===== src/rtl/wshb_arb_pkg.sv =====
// Shared types and helpers for the two-master Wishbone arbiter.
package wshb_arb_pkg;

    typedef enum logic [1:0] {
        ARB_IDLE = 2'd0,
        ARB_GNT0 = 2'd1,
        ARB_GNT1 = 2'd2
    } arb_state_t;

    // Width of the per-tenure ack counter used by the hold limit.
    localparam int ARB_CNT_W = 5;

    // Round-robin pick: a lone requester wins; on a tie the master that
    // was not granted last wins. Returns the grant index (0 or 1).
    function automatic logic rr_pick(input logic req0, input logic req1, input logic last);
        if (req0 && req1) begin
            return ~last;
        end else if (req0) begin
            return 1'b0;
        end else begin
            return 1'b1;
        end
    endfunction

endpackage


===== src/rtl/wshb_if.sv =====
// Wishbone classic bus bundle (master drives request, slave drives response).
interface wshb_if #(
    parameter int DATA_BYTES = 2,
    parameter int ADR_W      = 24
) ();
    logic                    cyc;
    logic                    stb;
    logic                    we;
    logic [ADR_W-1:0]        adr;
    logic [DATA_BYTES-1:0]   sel;
    logic [8*DATA_BYTES-1:0] dat_ms;
    logic [8*DATA_BYTES-1:0] dat_sm;
    logic                    ack;
    logic                    err;

    modport master (output cyc, stb, we, adr, sel, dat_ms, input dat_sm, ack, err);
    modport slave  (input cyc, stb, we, adr, sel, dat_ms, output dat_sm, ack, err);
endinterface


===== src/rtl/wshb_arb_mux.sv =====
// Combinational request/response steering for the arbiter.
// The granted master's request goes to the slave; the slave's ack/err go
// back to that master only, and only while it has a strobe on the bus, so a
// late ack after a release (or during a forced stall) is dropped. With no
// grant the slave bus shows cyc=stb=we=0 and the held address/sel/data.
module wshb_arb_mux #(
    parameter int DATA_BYTES = 2,
    parameter int ADR_W      = 24
) (
    input  logic                    gnt_en,
    input  logic                    gnt_idx,
    input  logic                    stb_block,
    input  logic [ADR_W-1:0]        hold_adr,
    input  logic [DATA_BYTES-1:0]   hold_sel,
    input  logic [8*DATA_BYTES-1:0] hold_dat,
    wshb_if.slave                   wb_m0,
    wshb_if.slave                   wb_m1,
    wshb_if.master                  wb_s
);

    logic pick0;
    logic pick1;
    logic fwd_cyc;
    logic fwd_stb;

    assign pick0 = gnt_en & ~gnt_idx;
    assign pick1 = gnt_en &  gnt_idx;

    // Read data is broadcast; only the ack tells a master it is meant for it.
    assign wb_m0.dat_sm = wb_s.dat_sm;
    assign wb_m1.dat_sm = wb_s.dat_sm;

    // Request mux toward the slave and gated response back to the masters.
    always_comb begin
        fwd_cyc     = 1'b0;
        fwd_stb     = 1'b0;
        wb_s.we     = 1'b0;
        wb_s.adr    = hold_adr;
        wb_s.sel    = hold_sel;
        wb_s.dat_ms = hold_dat;
        if (pick0) begin
            fwd_cyc     = wb_m0.cyc;
            fwd_stb     = wb_m0.stb & ~stb_block;
            wb_s.we     = wb_m0.we;
            wb_s.adr    = wb_m0.adr;
            wb_s.sel    = wb_m0.sel;
            wb_s.dat_ms = wb_m0.dat_ms;
        end else if (pick1) begin
            fwd_cyc     = wb_m1.cyc;
            fwd_stb     = wb_m1.stb & ~stb_block;
            wb_s.we     = wb_m1.we;
            wb_s.adr    = wb_m1.adr;
            wb_s.sel    = wb_m1.sel;
            wb_s.dat_ms = wb_m1.dat_ms;
        end
        wb_s.cyc  = fwd_cyc;
        wb_s.stb  = fwd_stb;
        wb_m0.ack = pick0 & fwd_cyc & fwd_stb & wb_s.ack;
        wb_m0.err = pick0 & fwd_cyc & fwd_stb & wb_s.err;
        wb_m1.ack = pick1 & fwd_cyc & fwd_stb & wb_s.ack;
        wb_m1.err = pick1 & fwd_cyc & fwd_stb & wb_s.err;
    end

endmodule


===== src/rtl/wshb_arbiter2.sv =====
// Two-master / one-slave Wishbone arbiter with round-robin cycle grants.
// A grant covers a whole cyc tenure; release and handover are decided in the
// cycle the holder drops cyc, so a waiting master is granted with no gap.
// Optional feature macro: WSHB_ARB_HOLD_LIMIT_EN -- preempts a holder after
// MAX_ACKS acks when the other master is waiting.
// Handshake: Wishbone classic -- a word transfers in a cycle where the
// granted master holds cyc&stb and the slave returns ack (or err).
module wshb_arbiter2
    import wshb_arb_pkg::*;
#(
    parameter int DATA_BYTES = 2,
    parameter int MAX_ACKS   = 16,
    parameter int ADR_W      = 24
) (
    input  logic       clk,
    input  logic       reset_n,
    wshb_if.slave      wb_m0,
    wshb_if.slave      wb_m1,
    wshb_if.master     wb_s,
    output arb_state_t state
);

    arb_state_t              state_d;
    logic                    last_gnt;
    logic                    last_d;
    logic                    gnt_en;
    logic                    gnt_idx;
    logic                    cur_cyc;
    logic                    oth_cyc;
    logic                    at_limit;
    logic                    stb_block;
    logic [ADR_W-1:0]        hold_adr;
    logic [DATA_BYTES-1:0]   hold_sel;
    logic [8*DATA_BYTES-1:0] hold_dat;

    assign gnt_en  = (state != ARB_IDLE);
    assign gnt_idx = (state == ARB_GNT1);
    assign cur_cyc = gnt_idx ? wb_m1.cyc : wb_m0.cyc;
    assign oth_cyc = gnt_idx ? wb_m0.cyc : wb_m1.cyc;

`ifdef WSHB_ARB_HOLD_LIMIT_EN
    logic [ARB_CNT_W-1:0] ack_cnt;
    logic [ARB_CNT_W-1:0] ack_cnt_d;

    assign at_limit = (ack_cnt == ARB_CNT_W'(MAX_ACKS));

    // Ack counter: restarts on every grant change, saturates at the limit.
    always_comb begin
        ack_cnt_d = ack_cnt;
        if (state_d != state) begin
            ack_cnt_d = '0;
        end else if (gnt_en && (wb_m0.ack || wb_m1.ack) && !at_limit) begin
            ack_cnt_d = ack_cnt + ARB_CNT_W'(1);
        end
    end

    // Ack counter register.
    always_ff @(posedge clk or negedge reset_n) begin
        if (!reset_n) begin
            ack_cnt <= '0;
        end else begin
            ack_cnt <= ack_cnt_d;
        end
    end
`else
    // Tenure is unbounded; MAX_ACKS has no effect in this build.
    logic unused_max_acks;
    assign unused_max_acks = (MAX_ACKS != 0);
    assign at_limit        = 1'b0;
`endif

    // Stall the holder's strobe once it has used up its tenure and the other
    // master is waiting; the grant moves over at the end of this cycle.
    assign stb_block = gnt_en & at_limit & oth_cyc;

    // Next grant: pick on request from idle; on release or preemption hand
    // over directly to a waiting master, otherwise go idle.
    always_comb begin
        state_d = state;
        last_d  = last_gnt;
        case (state)
            ARB_IDLE: begin
                if (wb_m0.cyc || wb_m1.cyc) begin
                    state_d = rr_pick(wb_m0.cyc, wb_m1.cyc, last_gnt) ? ARB_GNT1 : ARB_GNT0;
                end
            end
            ARB_GNT0, ARB_GNT1: begin
                if (!cur_cyc || (at_limit && oth_cyc)) begin
                    last_d = gnt_idx;
                    if (oth_cyc) begin
                        state_d = gnt_idx ? ARB_GNT0 : ARB_GNT1;
                    end else begin
                        state_d = ARB_IDLE;
                    end
                end
            end
            default: state_d = ARB_IDLE;
        endcase
    end

    // Grant state and round-robin history; M0 wins the first tie after reset.
    always_ff @(posedge clk or negedge reset_n) begin
        if (!reset_n) begin
            state    <= ARB_IDLE;
            last_gnt <= 1'b1;
        end else begin
            state    <= state_d;
            last_gnt <= last_d;
        end
    end

    // Remember the last request driven onto the slave bus so an idle bus
    // keeps its address/data steady instead of following the masters.
    always_ff @(posedge clk or negedge reset_n) begin
        if (!reset_n) begin
            hold_adr <= '0;
            hold_sel <= '0;
            hold_dat <= '0;
        end else if (wb_s.cyc) begin
            hold_adr <= wb_s.adr;
            hold_sel <= wb_s.sel;
            hold_dat <= wb_s.dat_ms;
        end
    end

    wshb_arb_mux #(
        .DATA_BYTES (DATA_BYTES),
        .ADR_W      (ADR_W)
    ) u_mux (
        .gnt_en    (gnt_en),
        .gnt_idx   (gnt_idx),
        .stb_block (stb_block),
        .hold_adr  (hold_adr),
        .hold_sel  (hold_sel),
        .hold_dat  (hold_dat),
        .wb_m0     (wb_m0),
        .wb_m1     (wb_m1),
        .wb_s      (wb_s)
    );

endmodule


===== src/flat_wrapper.sv =====
// flat-port wrapper written by rule: the top's interface ports become plain ports
module wshb_arbiter2_flat import wshb_arb_pkg::*;
#(
    parameter int DATA_BYTES = 2,
    parameter int MAX_ACKS   = 16,
    parameter int ADR_W      = 24
)
  (clk, reset_n, state, wb_m0_cyc, wb_m0_stb, wb_m0_we, wb_m0_adr, wb_m0_sel, wb_m0_dat_ms, wb_m0_dat_sm, wb_m0_ack, wb_m0_err, wb_m1_cyc, wb_m1_stb, wb_m1_we, wb_m1_adr, wb_m1_sel, wb_m1_dat_ms, wb_m1_dat_sm, wb_m1_ack, wb_m1_err, wb_s_cyc, wb_s_stb, wb_s_we, wb_s_adr, wb_s_sel, wb_s_dat_ms, wb_s_dat_sm, wb_s_ack, wb_s_err);
  wshb_if #(.DATA_BYTES(DATA_BYTES), .ADR_W(ADR_W)) wb_m0_i ();
  wshb_if #(.DATA_BYTES(DATA_BYTES), .ADR_W(ADR_W)) wb_m1_i ();
  wshb_if #(.DATA_BYTES(DATA_BYTES), .ADR_W(ADR_W)) wb_s_i ();
  input  logic clk;
  input  logic reset_n;
  output arb_state_t state;
  input wire logic [$bits(wb_m0_i.cyc)-1:0] wb_m0_cyc;
  input wire logic [$bits(wb_m0_i.stb)-1:0] wb_m0_stb;
  input wire logic [$bits(wb_m0_i.we)-1:0] wb_m0_we;
  input wire logic [$bits(wb_m0_i.adr)-1:0] wb_m0_adr;
  input wire logic [$bits(wb_m0_i.sel)-1:0] wb_m0_sel;
  input wire logic [$bits(wb_m0_i.dat_ms)-1:0] wb_m0_dat_ms;
  output wire logic [$bits(wb_m0_i.dat_sm)-1:0] wb_m0_dat_sm;
  output wire logic [$bits(wb_m0_i.ack)-1:0] wb_m0_ack;
  output wire logic [$bits(wb_m0_i.err)-1:0] wb_m0_err;
  input wire logic [$bits(wb_m1_i.cyc)-1:0] wb_m1_cyc;
  input wire logic [$bits(wb_m1_i.stb)-1:0] wb_m1_stb;
  input wire logic [$bits(wb_m1_i.we)-1:0] wb_m1_we;
  input wire logic [$bits(wb_m1_i.adr)-1:0] wb_m1_adr;
  input wire logic [$bits(wb_m1_i.sel)-1:0] wb_m1_sel;
  input wire logic [$bits(wb_m1_i.dat_ms)-1:0] wb_m1_dat_ms;
  output wire logic [$bits(wb_m1_i.dat_sm)-1:0] wb_m1_dat_sm;
  output wire logic [$bits(wb_m1_i.ack)-1:0] wb_m1_ack;
  output wire logic [$bits(wb_m1_i.err)-1:0] wb_m1_err;
  output wire logic [$bits(wb_s_i.cyc)-1:0] wb_s_cyc;
  output wire logic [$bits(wb_s_i.stb)-1:0] wb_s_stb;
  output wire logic [$bits(wb_s_i.we)-1:0] wb_s_we;
  output wire logic [$bits(wb_s_i.adr)-1:0] wb_s_adr;
  output wire logic [$bits(wb_s_i.sel)-1:0] wb_s_sel;
  output wire logic [$bits(wb_s_i.dat_ms)-1:0] wb_s_dat_ms;
  input wire logic [$bits(wb_s_i.dat_sm)-1:0] wb_s_dat_sm;
  input wire logic [$bits(wb_s_i.ack)-1:0] wb_s_ack;
  input wire logic [$bits(wb_s_i.err)-1:0] wb_s_err;
  assign wb_m0_i.cyc = wb_m0_cyc;
  assign wb_m0_i.stb = wb_m0_stb;
  assign wb_m0_i.we = wb_m0_we;
  assign wb_m0_i.adr = wb_m0_adr;
  assign wb_m0_i.sel = wb_m0_sel;
  assign wb_m0_i.dat_ms = wb_m0_dat_ms;
  assign wb_m0_dat_sm = wb_m0_i.dat_sm;
  assign wb_m0_ack = wb_m0_i.ack;
  assign wb_m0_err = wb_m0_i.err;
  assign wb_m1_i.cyc = wb_m1_cyc;
  assign wb_m1_i.stb = wb_m1_stb;
  assign wb_m1_i.we = wb_m1_we;
  assign wb_m1_i.adr = wb_m1_adr;
  assign wb_m1_i.sel = wb_m1_sel;
  assign wb_m1_i.dat_ms = wb_m1_dat_ms;
  assign wb_m1_dat_sm = wb_m1_i.dat_sm;
  assign wb_m1_ack = wb_m1_i.ack;
  assign wb_m1_err = wb_m1_i.err;
  assign wb_s_cyc = wb_s_i.cyc;
  assign wb_s_stb = wb_s_i.stb;
  assign wb_s_we = wb_s_i.we;
  assign wb_s_adr = wb_s_i.adr;
  assign wb_s_sel = wb_s_i.sel;
  assign wb_s_dat_ms = wb_s_i.dat_ms;
  assign wb_s_i.dat_sm = wb_s_dat_sm;
  assign wb_s_i.ack = wb_s_ack;
  assign wb_s_i.err = wb_s_err;
  wshb_arbiter2 #(.DATA_BYTES(DATA_BYTES), .MAX_ACKS(MAX_ACKS), .ADR_W(ADR_W)) u_core (.clk(clk), .reset_n(reset_n), .wb_m0(wb_m0_i), .wb_m1(wb_m1_i), .wb_s(wb_s_i), .state(state));
endmodule

===== config.mk =====
export PLATFORM = ihp-sg13g2
export DESIGN_NAME = wshb_arbiter2_flat
export DESIGN_NICKNAME = d
export VERILOG_FILES = /design/src/rtl/wshb_arb_pkg.sv /design/src/rtl/wshb_if.sv /design/src/rtl/wshb_arb_mux.sv /design/src/rtl/wshb_arbiter2.sv /design/src/flat_wrapper.sv
export SDC_FILE = /design/constraint.sdc
export NUM_CORES = 1
export LEC_CHECK = 0
export ABC_AREA = 1
export BUFFER_PORTS_ARGS = -buffer_cell sg13g2_buf_4
export CORE_ASPECT_RATIO = 2
export CORE_MARGIN = 24
export CORE_UTILIZATION = 44
export DETAILED_ROUTE_END_ITERATION = 10
export PLACE_DENSITY = 0.83
export SLEW_MARGIN = 20
export SYNTH_ARGS = -nofsm -noshare
export SYNTH_HDL_FRONTEND = slang
export SYNTH_HIERARCHICAL = 1
export SYNTH_SLANG_ARGS = --single-unit

===== constraint.sdc =====
create_clock -name clk -period 1.6 [get_ports clk]
set_clock_uncertainty 0.2 [all_clocks]
set_input_delay 0.16 -clock clk [delete_from_list [all_inputs] [get_ports clk]]
set_output_delay 0.16 -clock clk [all_outputs]
set_load 0.05 [all_outputs]

==> summary.md, run 1 <==
| Metric | Value |
|---|---|
| Number of synthesized register bits | `45` |
| Worst setup EP type | `output port` |
| Max-fanout violation count | `0` |
| IO Count | `193` |
| Initial antenna violation count | `0` |
| Fmax | `637.1 MHz` |
| Number of tapcells | `0` |
| Outcome | `completed` |
| Die width | `126.1 um` |
| First-pass GRT wire length | `21.12 mm` |
| Final GP Congestion | `0.5586` |
| Post-synth top cells | `nand2_1, nand3_1, dfrbpq_1, mux2_1, buf_1` |
| Yosys top cell area share | `41.05%` |
| Routed via count | `2859` |
| Die span in y | `204.2 um` |
| GRT overflow | `0` |
| Hold crit path type | `input port to flip-flop` |
| Clock Pin Slew Worst Setup and Hold Paths | `30 ps` |
| Pre-Repair DR Iteration Count | `4` |
| Synth cell types | `21` |
| Largest net degree at the start of global routing | `9` |
| Worst slew margin | `91.19%` |
| Core footprint | `11760 um^2` |
| Antenna viol nets, final | `0` |
| H-tree levels | `3` |
| CTS Sinks | `45` |
| Min-delay src | `wb_m0_dat_ms[11]` |
| Compound-Gate Fraction of Synth Area | `0.8446%` |
| Clk root buf | `buf_8` |
| Clk buf depth | `2` |
| Post-synthesis simple-gate area fraction | `29.53%` |
| Slew at the pin closest to its max-slew limit | `220.8 ps` |
| Area growth syn-to-layout | `43.34%` |
| DRT iter0 DRCs | `176` |
| Post-synthesis sequential area ratio | `41.05%` |
| Fin Hold WS | `103.9 ps` |
| Largest family of logic cells by synthesized area | `simple AND/OR/NAND/NOR gates` |
| Post-DR vias/cell | `5.477` |
| CTS buffer count | `9` |
| DRC | `0` |
| Final wirelength | `14.84 mm` |
| R2R cell count | `9` |
| Worst Path Arrival | `1210 ps` |
| Port Buffers | `144` |
| Period utilisation layout | `98.10%` |
| Detail Placement HPWL | `12.70 mm` |
| RSZ-0062 raised after global routing | `yes` |
| Reg-to-reg setup timing slack | `60 ps` |
| # diodes | `0` |
| Final Max Tran Viols | `0` |
| Syn_area_per_cell | `15.26 um^2` |
| Mux cell area share after synthesis | `14.26%` |
| Cell taking the most area after synthesis | `dfrbpq_1` |
| Worst-path fanout max | `4` |
| Starting Density | `45.68%` |
| Filler Cells Inserted | `609` |
| Fin crit period | `1570 ps` |
| Main area contributors after synthesis | `dfrbpq_1, nand2_1, mux2_1, nand3_1, buf_1` |
| Final setup fails | `0` |
| Hold Path Stages | `4` |
| Final net count | `631` |
| WL/cell | `28.42 um` |
| Req. time, crit path | `1240 ps` |
| GRT Util Overall | `7.700%` |
| TritonCTS clock tree | `built` |
| Die area | `25760 um^2` |
| Post-synth top flop | `dfrbpq_1` |
| Vias in the first global route | `2785` |
| Hold worst-path end | `u_core/hold_dat[11]$_DFFE_PN0P_` |
| Syn. warnings | `5` |
| Startpoint Class | `flip-flop` |
| Reg-to-reg startpoint | `u_core/state[1]$_DFFE_PN0P_` |
| Row Count | `40` |
| CP Class | `flip-flop to output port` |
| Clock Latency Late Sink | `170 ps` |
| R2r endpoint | `u_core/hold_adr[21]$_DFFE_PN0P_` |
| Xor/xnor share of the synthesized area | `0%` |
| Hold Fails Final Rpt | `0` |
| Count leader, synth | `nand2_1` |
| Maxcap violations | `0` |
| Layout cell share with drive strength beyond 1 | `36.21%` |
| Cell area after synthesis | `5371 um^2` |
| Mapped Cells | `352` |
==> worst max-delay path by stage <==
stage | from | to | slack [ps] | cells after the start
after floorplan | u_core/state[1]$_DFFE_PN0P_ | u_core/hold_adr[4]$_DFFE_PN0P_ | -30 | 9
after global placement | u_core/state[0]$_DFFE_PN0P_ | u_core/hold_adr[21]$_DFFE_PN0P_ | 130 | 8
after detailed placement | u_core/state[0]$_DFFE_PN0P_ | u_core/hold_adr[21]$_DFFE_PN0P_ | 90 | 8
after CTS | u_core/state[1]$_DFFE_PN0P_ | wb_s_adr[18] | 20 | 9
after global routing | u_core/state[1]$_DFFE_PN0P_ | wb_m0_ack | -60 | 8
final | u_core/state[1]$_DFFE_PN0P_ | wb_m1_ack | 30 | 8
==> per-layer routing <==
metal   GRT usage, %  share of wire, %  wire [um]
Metal5             0                 0          0
Metal4        0.6627               5.2        775
Metal3         7.988                29       4353
Metal2         24.11                65       9705
==> state kept, by name, summed over array words and instances (netlist names) <==
| register | cells |
|---|---|
| u_core/state | 2 |
| u_core/hold_adr | 24 |
| u_core/hold_dat | 16 |
| u_core/last_gnt | 1 |
| u_core/hold_sel | 2 |
==> repair_timing <==
action,CTS,global route
gates resized for setup,3,14
setup buffers,1,13
hold buffers,3,0
endpoints found under the setup margin,16,43
pin swaps,1,8
endpoints found under the hold margin,5,0
==> placed cells by master, fill, tap and decap left out <==
cell type,n
a21oi_1,1
buf_1,42
buf_2,6
buf_4,143
buf_8,21
dfrbpq_1,43
dfrbpq_2,2
dlygate4sd3_1,3
inv_1,7
inv_2,2
inv_4,4
mux2_1,40
mux2_2,2
nand2_1,133
nand2_2,4
nand3_1,49
nor2_1,3
nor2_2,2
nor2b_1,5
nor2b_2,3
o21ai_1,4
or2_1,1
tielo,2
==> cell type report <==
cell class              count  area [um^2]  area share [%]
repair buffers            206         2767           35.94
multi-input cells         247         2400           31.18
flip-flops and latches     45         2208           28.68
clock buffers               9        212.3           2.757
inverters                  10        79.83           1.037
clock inverters             3        16.33          0.2121
tie cells                   2        14.52          0.1885
==> logic make-up (layout without fill, tap and decap cells) <==
kind of cell / count (synthesis) / after routing
other: 1 / 2
AOI/OAI and AO/OA: 5 / 5
and+or+nand+nor: 200 / 200
muxes: 42 / 42
DFF: 45 / 45
buffers and inverters: 59 / 228
==> critical path, stage by stage, from the launching register on <==
cell and delay, ps:
dfrbpq_2 210, inv_4 30, nor2_2 120, buf_1 100
nand3_1 90, nand2_1 70, nand3_1 140, nor2b_1 110
buf_4 160
==> through the flow <==
step           std cells  setup WS [ps]  util, %  TNS [ps]  cell area [um^2]
3_3_place_gp         493          128.9    61.37         0              7216
5_1_grt              522         -63.03    65.48    -635.7              7699
6_report             522          30.40    65.48         0              7699
3_5_place_dp         493          89.61    61.37         0              7216
2_1_floorplan        353         -30.17        -    -55.89              5385
4_1_cts              509          19.49    63.84         0              7506
Power of run 1 is left out: the tool's default activity adds up to more than one toggle a clock period on the data nets, which glitch-free logic cannot reach.
==> run 2: changes to the inputs <==
- PLACE_DENSITY: 0.83 -> 0.82
- SYNTH_HIERARCHICAL: 1 -> unset
==> summary.md, run 2 <==
| Metric | Value |
|---|---|
| Outcome | `completed` |
| Post-synth top flop | `dfrbpq_1` |
| Top flop regs | `u_core.hold_adr x24, u_core.hold_dat x16` |
| Synth cell types | `19` |
| DRC | `0` |
| Worst-path fanout max | `6` |
| Die span in y | `207.3 um` |
| Die area | `26450 um^2` |
| Post-synth top cells | `nand2_1, inv_1, nand3_1, o21ai_1, dfrbpq_1` |
| Maxcap violations | `0` |
| Number of synthesized register bits | `45` |
| Worst setup margin | `89.36 ps` |
| VDD IR max | `9440 uV` |
| Starting Density | `45.45%` |
| Number of tapcells | `0` |
| Pre-Repair DR Iteration Count | `4` |
| Clk buf depth | `2` |
| Fin crit period | `1511 ps` |
| Post-DR vias/cell | `5.274` |
| WL/cell | `24.99 um` |
| TritonCTS clock tree | `built` |
| IO Count | `193` |
| Startpoint Class | `flip-flop` |
| Commonest non-fill, non-tap cell in the layout | `nand2_1` |
| Commonest cells after routing, fill and taps aside | `nand2_1, buf_4, inv_1` |
| Slowest CP cell | `dfrbpq_2` |
| Syn_area_per_cell | `12.74 um^2` |
| Worst stage delay on the critical path | `230 ps` |
| GRT Util Overall | `7.652%` |
| Final Max Tran Viols | `0` |
| Worst path bufs/invs | `3` |
| Mapped Cells | `438` |
| Main area contributors after synthesis | `dfrbpq_1, nand2_1, nand3_1, o21ai_1, inv_1` |
| # diodes | `0` |
| Antenna viol nets, final | `0` |
| Largest net degree at the start of global routing | `9` |
| Reg-to-reg startpoint | `u_core.state[1]$_DFFE_PN0P_` |
| Fin area | `7599 um^2` |
| Metal3 wire len | `4.840 mm` |
| Crit. Startpoint | `u_core.state[1]$_DFFE_PN0P_` |
| CP Class | `flip-flop to output port` |
| Final setup fails | `0` |
| Most flops, register | `u_core.hold_adr` |
| Reg-to-reg setup timing slack | `280 ps` |
| Clk root buf | `buf_8` |
| Cell area after synthesis | `5579 um^2` |
| Hold crit path type | `input port to flip-flop` |
| Routed via count | `3122` |
| CTS Sinks | `45` |
| Worst slew margin | `90.78%` |
| Row Count | `41` |
| R2r endpoint | `u_core.hold_adr[8]$_DFFE_PN0P_` |
| Worst setup EP type | `output port` |
| Yosys top cell area share | `39.51%` |
| Port Buffers | `144` |
| Core footprint | `12270 um^2` |
| Hold Fails Final Rpt | `0` |
| H-tree levels | `3` |
| Cell Chain, Critical Path | `inv_4 > nor2_2 > buf_8 > nand2_1 > o21ai_1 > nand2_2 > nor2_2 > buf_4` |
| Die width | `127.6 um` |
| Slew at the pin closest to its max-slew limit | `231.1 ps` |
| Area growth syn-to-layout | `36.20%` |
| Filler Cells Inserted | `694` |
| Vias in the first global route | `2945` |
| First-pass GRT wire length | `21.74 mm` |
| Placed insts | `572` |
| Leakage Power | `346.8 nW` |
| Detail Placement HPWL | `13.00 mm` |
| Count leader, synth | `nand2_1` |
| Final GP Congestion | `0.5562` |
| Syn Nets | `548` |
| Req. time, crit path | `1240 ps` |
| Cell taking the most area after synthesis | `dfrbpq_1` |
| Total Power | `0.007285 W` |
| Hold Path Stages | `3` |
| Syn. warnings | `1` |
| Critical path depth | `8` |
| CTS buffer count | `9` |
| Period utilisation layout | `94.41%` |
| Clock Latency Late Sink | `170 ps` |
| Area after DPL | `7276 um^2` |
| Post-Route Setup TNS | `0 ps` |
| DRT iter0 DRCs | `148` |
| Final wirelength | `14.79 mm` |
| PD cells | `958.7 nW/um^2` |
| WL Metal4 | `725 um` |
| Fin cells | `592` |
| Initial antenna violation count | `0` |
| GRT overflow | `0` |
| Metal2 wire length | `9.213 mm` |
| Critical path endpoint | `wb_m0_ack` |
| Layout cell share with drive strength beyond 1 | `30.41%` |
| R2R cell count | `7` |
| Clock Pin Slew Worst Setup and Hold Paths | `30 ps` |
| Top delay family on crit path | `simple AND/OR/NAND/NOR gates` |
| Max-fanout violation count | `0` |
| Fmax | `662.0 MHz` |
| Largest register FFs | `24` |
| Pre-CTS setup slack | `183.7 ps` |
| Worst Path Arrival | `1150 ps` |
| Post-synthesis sequential area ratio | `39.51%` |
| CP most frequent cell | `nor2_2` |
| Final net count | `698` |
-- run 2: cell count changes in the layout (fill, tap and decap cells not counted), sizes merged, moves of 2 or more --
cell / delta
buf: -5
nor2: +3
nand3: -3
nor2b: -7
mux2: -42
inv: +41
tielo: -2
dlygate4sd3: -2
o21ai: +42
nand2: +43
-- run 2: metal layers --
| layer | vias to the layer above | track usage (%) | part of all wire, % |
|---|---|---|---|
| Metal5 | - | 0 | 0.088 |
| Metal4 | 2 | 0.1064 | 4.9 |
| Metal3 | 108 | 8.595 | 33 |
| Metal2 | 1346 | 23.67 | 62 |
| Metal1 | 1666 | - | - |
-- run 2: cell families after synthesis --
logic type      Yosys count  share of synthesized area (%)
compound gates           47                          7.642
xor+xnor                  1                         0.2602
buf+inv                 108                          19.67
flops                    45                          39.51
simple gates            237                          32.91
-- run 2: worst min-delay path by stage --
stage,endpoint,slack [ps],startpoint
floorplan,u_core.hold_adr[0]$_DFFE_PN0P_,60,reset_n
global placement,u_core.hold_dat[12]$_DFFE_PN0P_,90,u_core.hold_dat[12]$_DFFE_PN0P_
detailed placement,u_core.hold_dat[12]$_DFFE_PN0P_,90,u_core.hold_dat[12]$_DFFE_PN0P_
CTS,u_core.hold_adr[10]$_DFFE_PN0P_,1,reset_n
global route,u_core.state[1]$_DFFE_PN0P_,30,wb_m1_cyc
finish,u_core.state[1]$_DFFE_PN0P_,40,wb_m1_cyc
-- run 2: power by group --
group / switching, W / total, W / internal, W
combinational: 0.00267 / 0.00416 / 0.00149
clock: 0.000281 / 0.000721 / 0.000440
sequential: 0.000171 / 0.00240 / 0.00223
total: 0.00312 / 0.00729 / 0.00416
-- run 2: worst min-delay path: cells and delay by family --
family,cells,cell delay (ps)
and+or+nand+nor,2,140
buffers and inverters,1,70
-- run 2: cell type report --
class / count / area, um^2 / area share, %
Clock buffer: 12 / 234.1 / 3.080
Clock inverter: 3 / 16.33 / 0.2149
Inverter: 51 / 288.5 / 3.797
Multi-Input combinational cell: 285 / 2292 / 30.16
Sequential cell: 45 / 2208 / 29.06
Timing Repair Buffer: 196 / 2560 / 33.69
-- run 2: metrics by stage --
| step | hold WS [ps] | utilization [%] |
|---|---|---|
| CTS | 1.275 | 61.39 |
| detailed placement | 89.53 | 59.28 |
| global route | 26.99 | 61.91 |
| floorplan | 57.01 | - |
| finish | 36.29 | 61.91 |
| global placement | 86.88 | 59.28 |
-- run 2: timing repair --
action | 4_1_cts | 5_1_grt
resized for setup | 0 | 7
endpoints found under the hold margin | 0 | 2
pin swaps | 2 | 1
hold buffers | 0 | 1
setup buffers | 1 | 3
setup endpoints to repair | 9 | 32
Power figures use the tool's default switching activity.
==> run 3: changes to the inputs <==
- CAP_MARGIN: unset -> 20
- CELL_PAD_IN_SITES_DETAIL_PLACEMENT: unset -> 1
- CELL_PAD_IN_SITES_GLOBAL_PLACEMENT: unset -> 1
- CORE_UTILIZATION: 44 -> 30
- clock period: 1.6 -> 1.3 ns (I/O delays scaled with it)
==> summary.md, run 3 (synthesis results as in run 2) <==
| Metric | Value |
|---|---|
| Min-delay src | `wb_m1_cyc` |
| Clk root buf | `buf_8` |
| WL/cell | `29.07 um` |
| Clock Pin Slew Worst Setup and Hold Paths | `30 ps` |
| DRC | `0` |
| Slowest CP cell | `dfrbpq_2` |
| GRT Util Overall | `7.480%` |
| Fin crit period | `1417 ps` |
| Area after DPL | `7548 um^2` |
| Hold crit path type | `input port to flip-flop` |
| Slew at the pin closest to its max-slew limit | `225.3 ps` |
| CTS buffer count | `9` |
| Vias in the first global route | `3735` |
| Clock Latency Late Sink | `180 ps` |
| Detail Placement HPWL | `14.15 mm` |
| Reg-to-reg startpoint | `u_core.state[1]$_DFFE_PN0P_` |
| Outcome | `finished with violations` |
| Starting Density | `30.75%` |
| Worst-path fanout max | `3` |
| Largest net degree at the start of global routing | `9` |
| Port Buffers | `144` |
| Initial antenna violation count | `0` |
| Final net count | `776` |
| Commonest non-fill, non-tap cell in the layout | `buf_4` |
| Maxcap violations | `0` |
| Number of tapcells | `0` |
| Largest register FFs | `24` |
| Max-fanout violation count | `0` |
| Worst stage delay on the critical path | `210 ps` |
| Worst path bufs/invs | `4` |
| PD cells | `1268 nW/um^2` |
| Filler Cells Inserted | `1243` |
| Post-Route Setup TNS | `-4370 ps` |
| Antenna viol nets, final | `0` |
| Die area | `34790 um^2` |
| Post-DR vias/cell | `5.310` |
| Die span in y | `240.9 um` |
| Die width | `144.4 um` |
| Most flops, register | `u_core.hold_adr` |
| Fmax | `705.7 MHz` |
| Final GP Congestion | `0.5503` |
| Startpoint Class | `flip-flop` |
| TritonCTS clock tree | `built` |
| Total Power | `0.01250 W` |
| Core footprint | `18140 um^2` |
| # diodes | `0` |
| VDD IR max | `19000 uV` |
| Clk buf depth | `2` |
| Worst Path Arrival | `1090 ps` |
| Area growth syn-to-layout | `76.72%` |
| Final setup fails | `62` |
| Final Max Tran Viols | `0` |
| Top delay family on crit path | `buffers and inverters` |
| Worst setup EP type | `output port` |
| CTS Sinks | `45` |
| Fin area | `9859 um^2` |
| IO Count | `193` |
| GRT overflow | `0` |
| Commonest cells after routing, fill and taps aside | `buf_4, nand2_1, nand2_2` |
| Pre-Repair DR Iteration Count | `4` |
| RSZ-0062 raised after global routing | `yes` |
| Period utilisation layout | `109.0%` |
| Failing checks | `negative setup slack` |
| Crit. Startpoint | `u_core.state[1]$_DFFE_PN0P_` |
| Cell Chain, Critical Path | `buf_2 > buf_8 > nand3_1 > buf_1 > nand2b_2 > nor2_2 > buf_8` |
| Row Count | `50` |
| Leakage Power | `559.9 nW` |
| Top flop regs | `u_core.hold_adr x24, u_core.hold_dat x16` |
| First-pass GRT wire length | `28.54 mm` |
| Worst slew margin | `91.01%` |
| CP most frequent cell | `buf_8` |
| Hold Fails Final Rpt | `0` |
| Req. time, crit path | `970 ps` |
| H-tree levels | `3` |
| Routed via count | `3558` |
| Final wirelength | `19.48 mm` |
| DRT iter0 DRCs | `208` |
| Worst setup margin | `-117.0 ps` |
| Layout cell share with drive strength beyond 1 | `48.51%` |
| CP Class | `flip-flop to output port` |
[run 3: metrics by stage]
stage	std cells	setup slack (ps)	hold slack (ps)	utilization (%)
after floorplan	438	-224.9	27.01	-
after global placement	584	26.66	60.27	41.60
after detailed placement	584	-31.85	60.27	41.60
after CTS	666	-119.6	14.13	50.85
after global routing	670	-202.2	18.73	54.34
final	670	-117.0	28.86	54.34
[run 3: path summary, 6_finish.rpt]
check                                                       end  cells past startpoint  slack (ps)
worst max-delay path                                  wb_m1_ack                      7        -120
worst max register to register  u_core.hold_adr[11]$_DFFE_PN0P_                     10         -90
min in group asynchronous        u_core.hold_sel[1]$_DFFE_PN0P_                      2         360
worst min-delay path                u_core.state[0]$_DFFE_PN0P_                      4          30
worst min register to register  u_core.hold_adr[18]$_DFFE_PN0P_                      2         100
max in group asynchronous       u_core.hold_dat[13]$_DFFE_PN0P_                      4         220
[run 3: worst min-delay path: stages]
cell and delay [ps]:
buf_4 70, a21oi_1 70, nand3_1 50, nand2_1 50
[run 3: power by group]
group	total, W	switching, W	internal (W)
logic	0.00860	0.00424	0.00436
registers	0.00300	0.000247	0.00275
clock network	0.000908	0.000366	0.000541
[run 3: what timing repair did]
action	in CTS	in global routing
hold endpoints to repair	2	0
pin swaps	38	38
gates cloned	0	0
gates resized for setup	128	99
hold buffers	1	0
setup buffers	66	31
setup endpoints to repair	52	87
[run 3: per-layer routing]
metal / part of all wire [%] / wire (um) / global-route usage, %
Metal5: 0 / 0 / 0
Metal3: 37 / 7210 / 9.534
Metal2: 61 / 11840 / 21.69
Metal4: 2.2 / 426 / 0.2490
[run 3: final cells by class]
| cell class | count | area [um^2] | area share (%) |
|---|---|---|---|
| timing repair buffer | 274 | 4509 | 45.73 |
| clock inverter | 3 | 16.33 | 0.1656 |
| multi-input combinational | 285 | 2604 | 26.41 |
| clock buffer | 12 | 234.1 | 2.374 |
| inverter | 51 | 288.5 | 2.926 |
| sequential | 45 | 2208 | 22.40 |
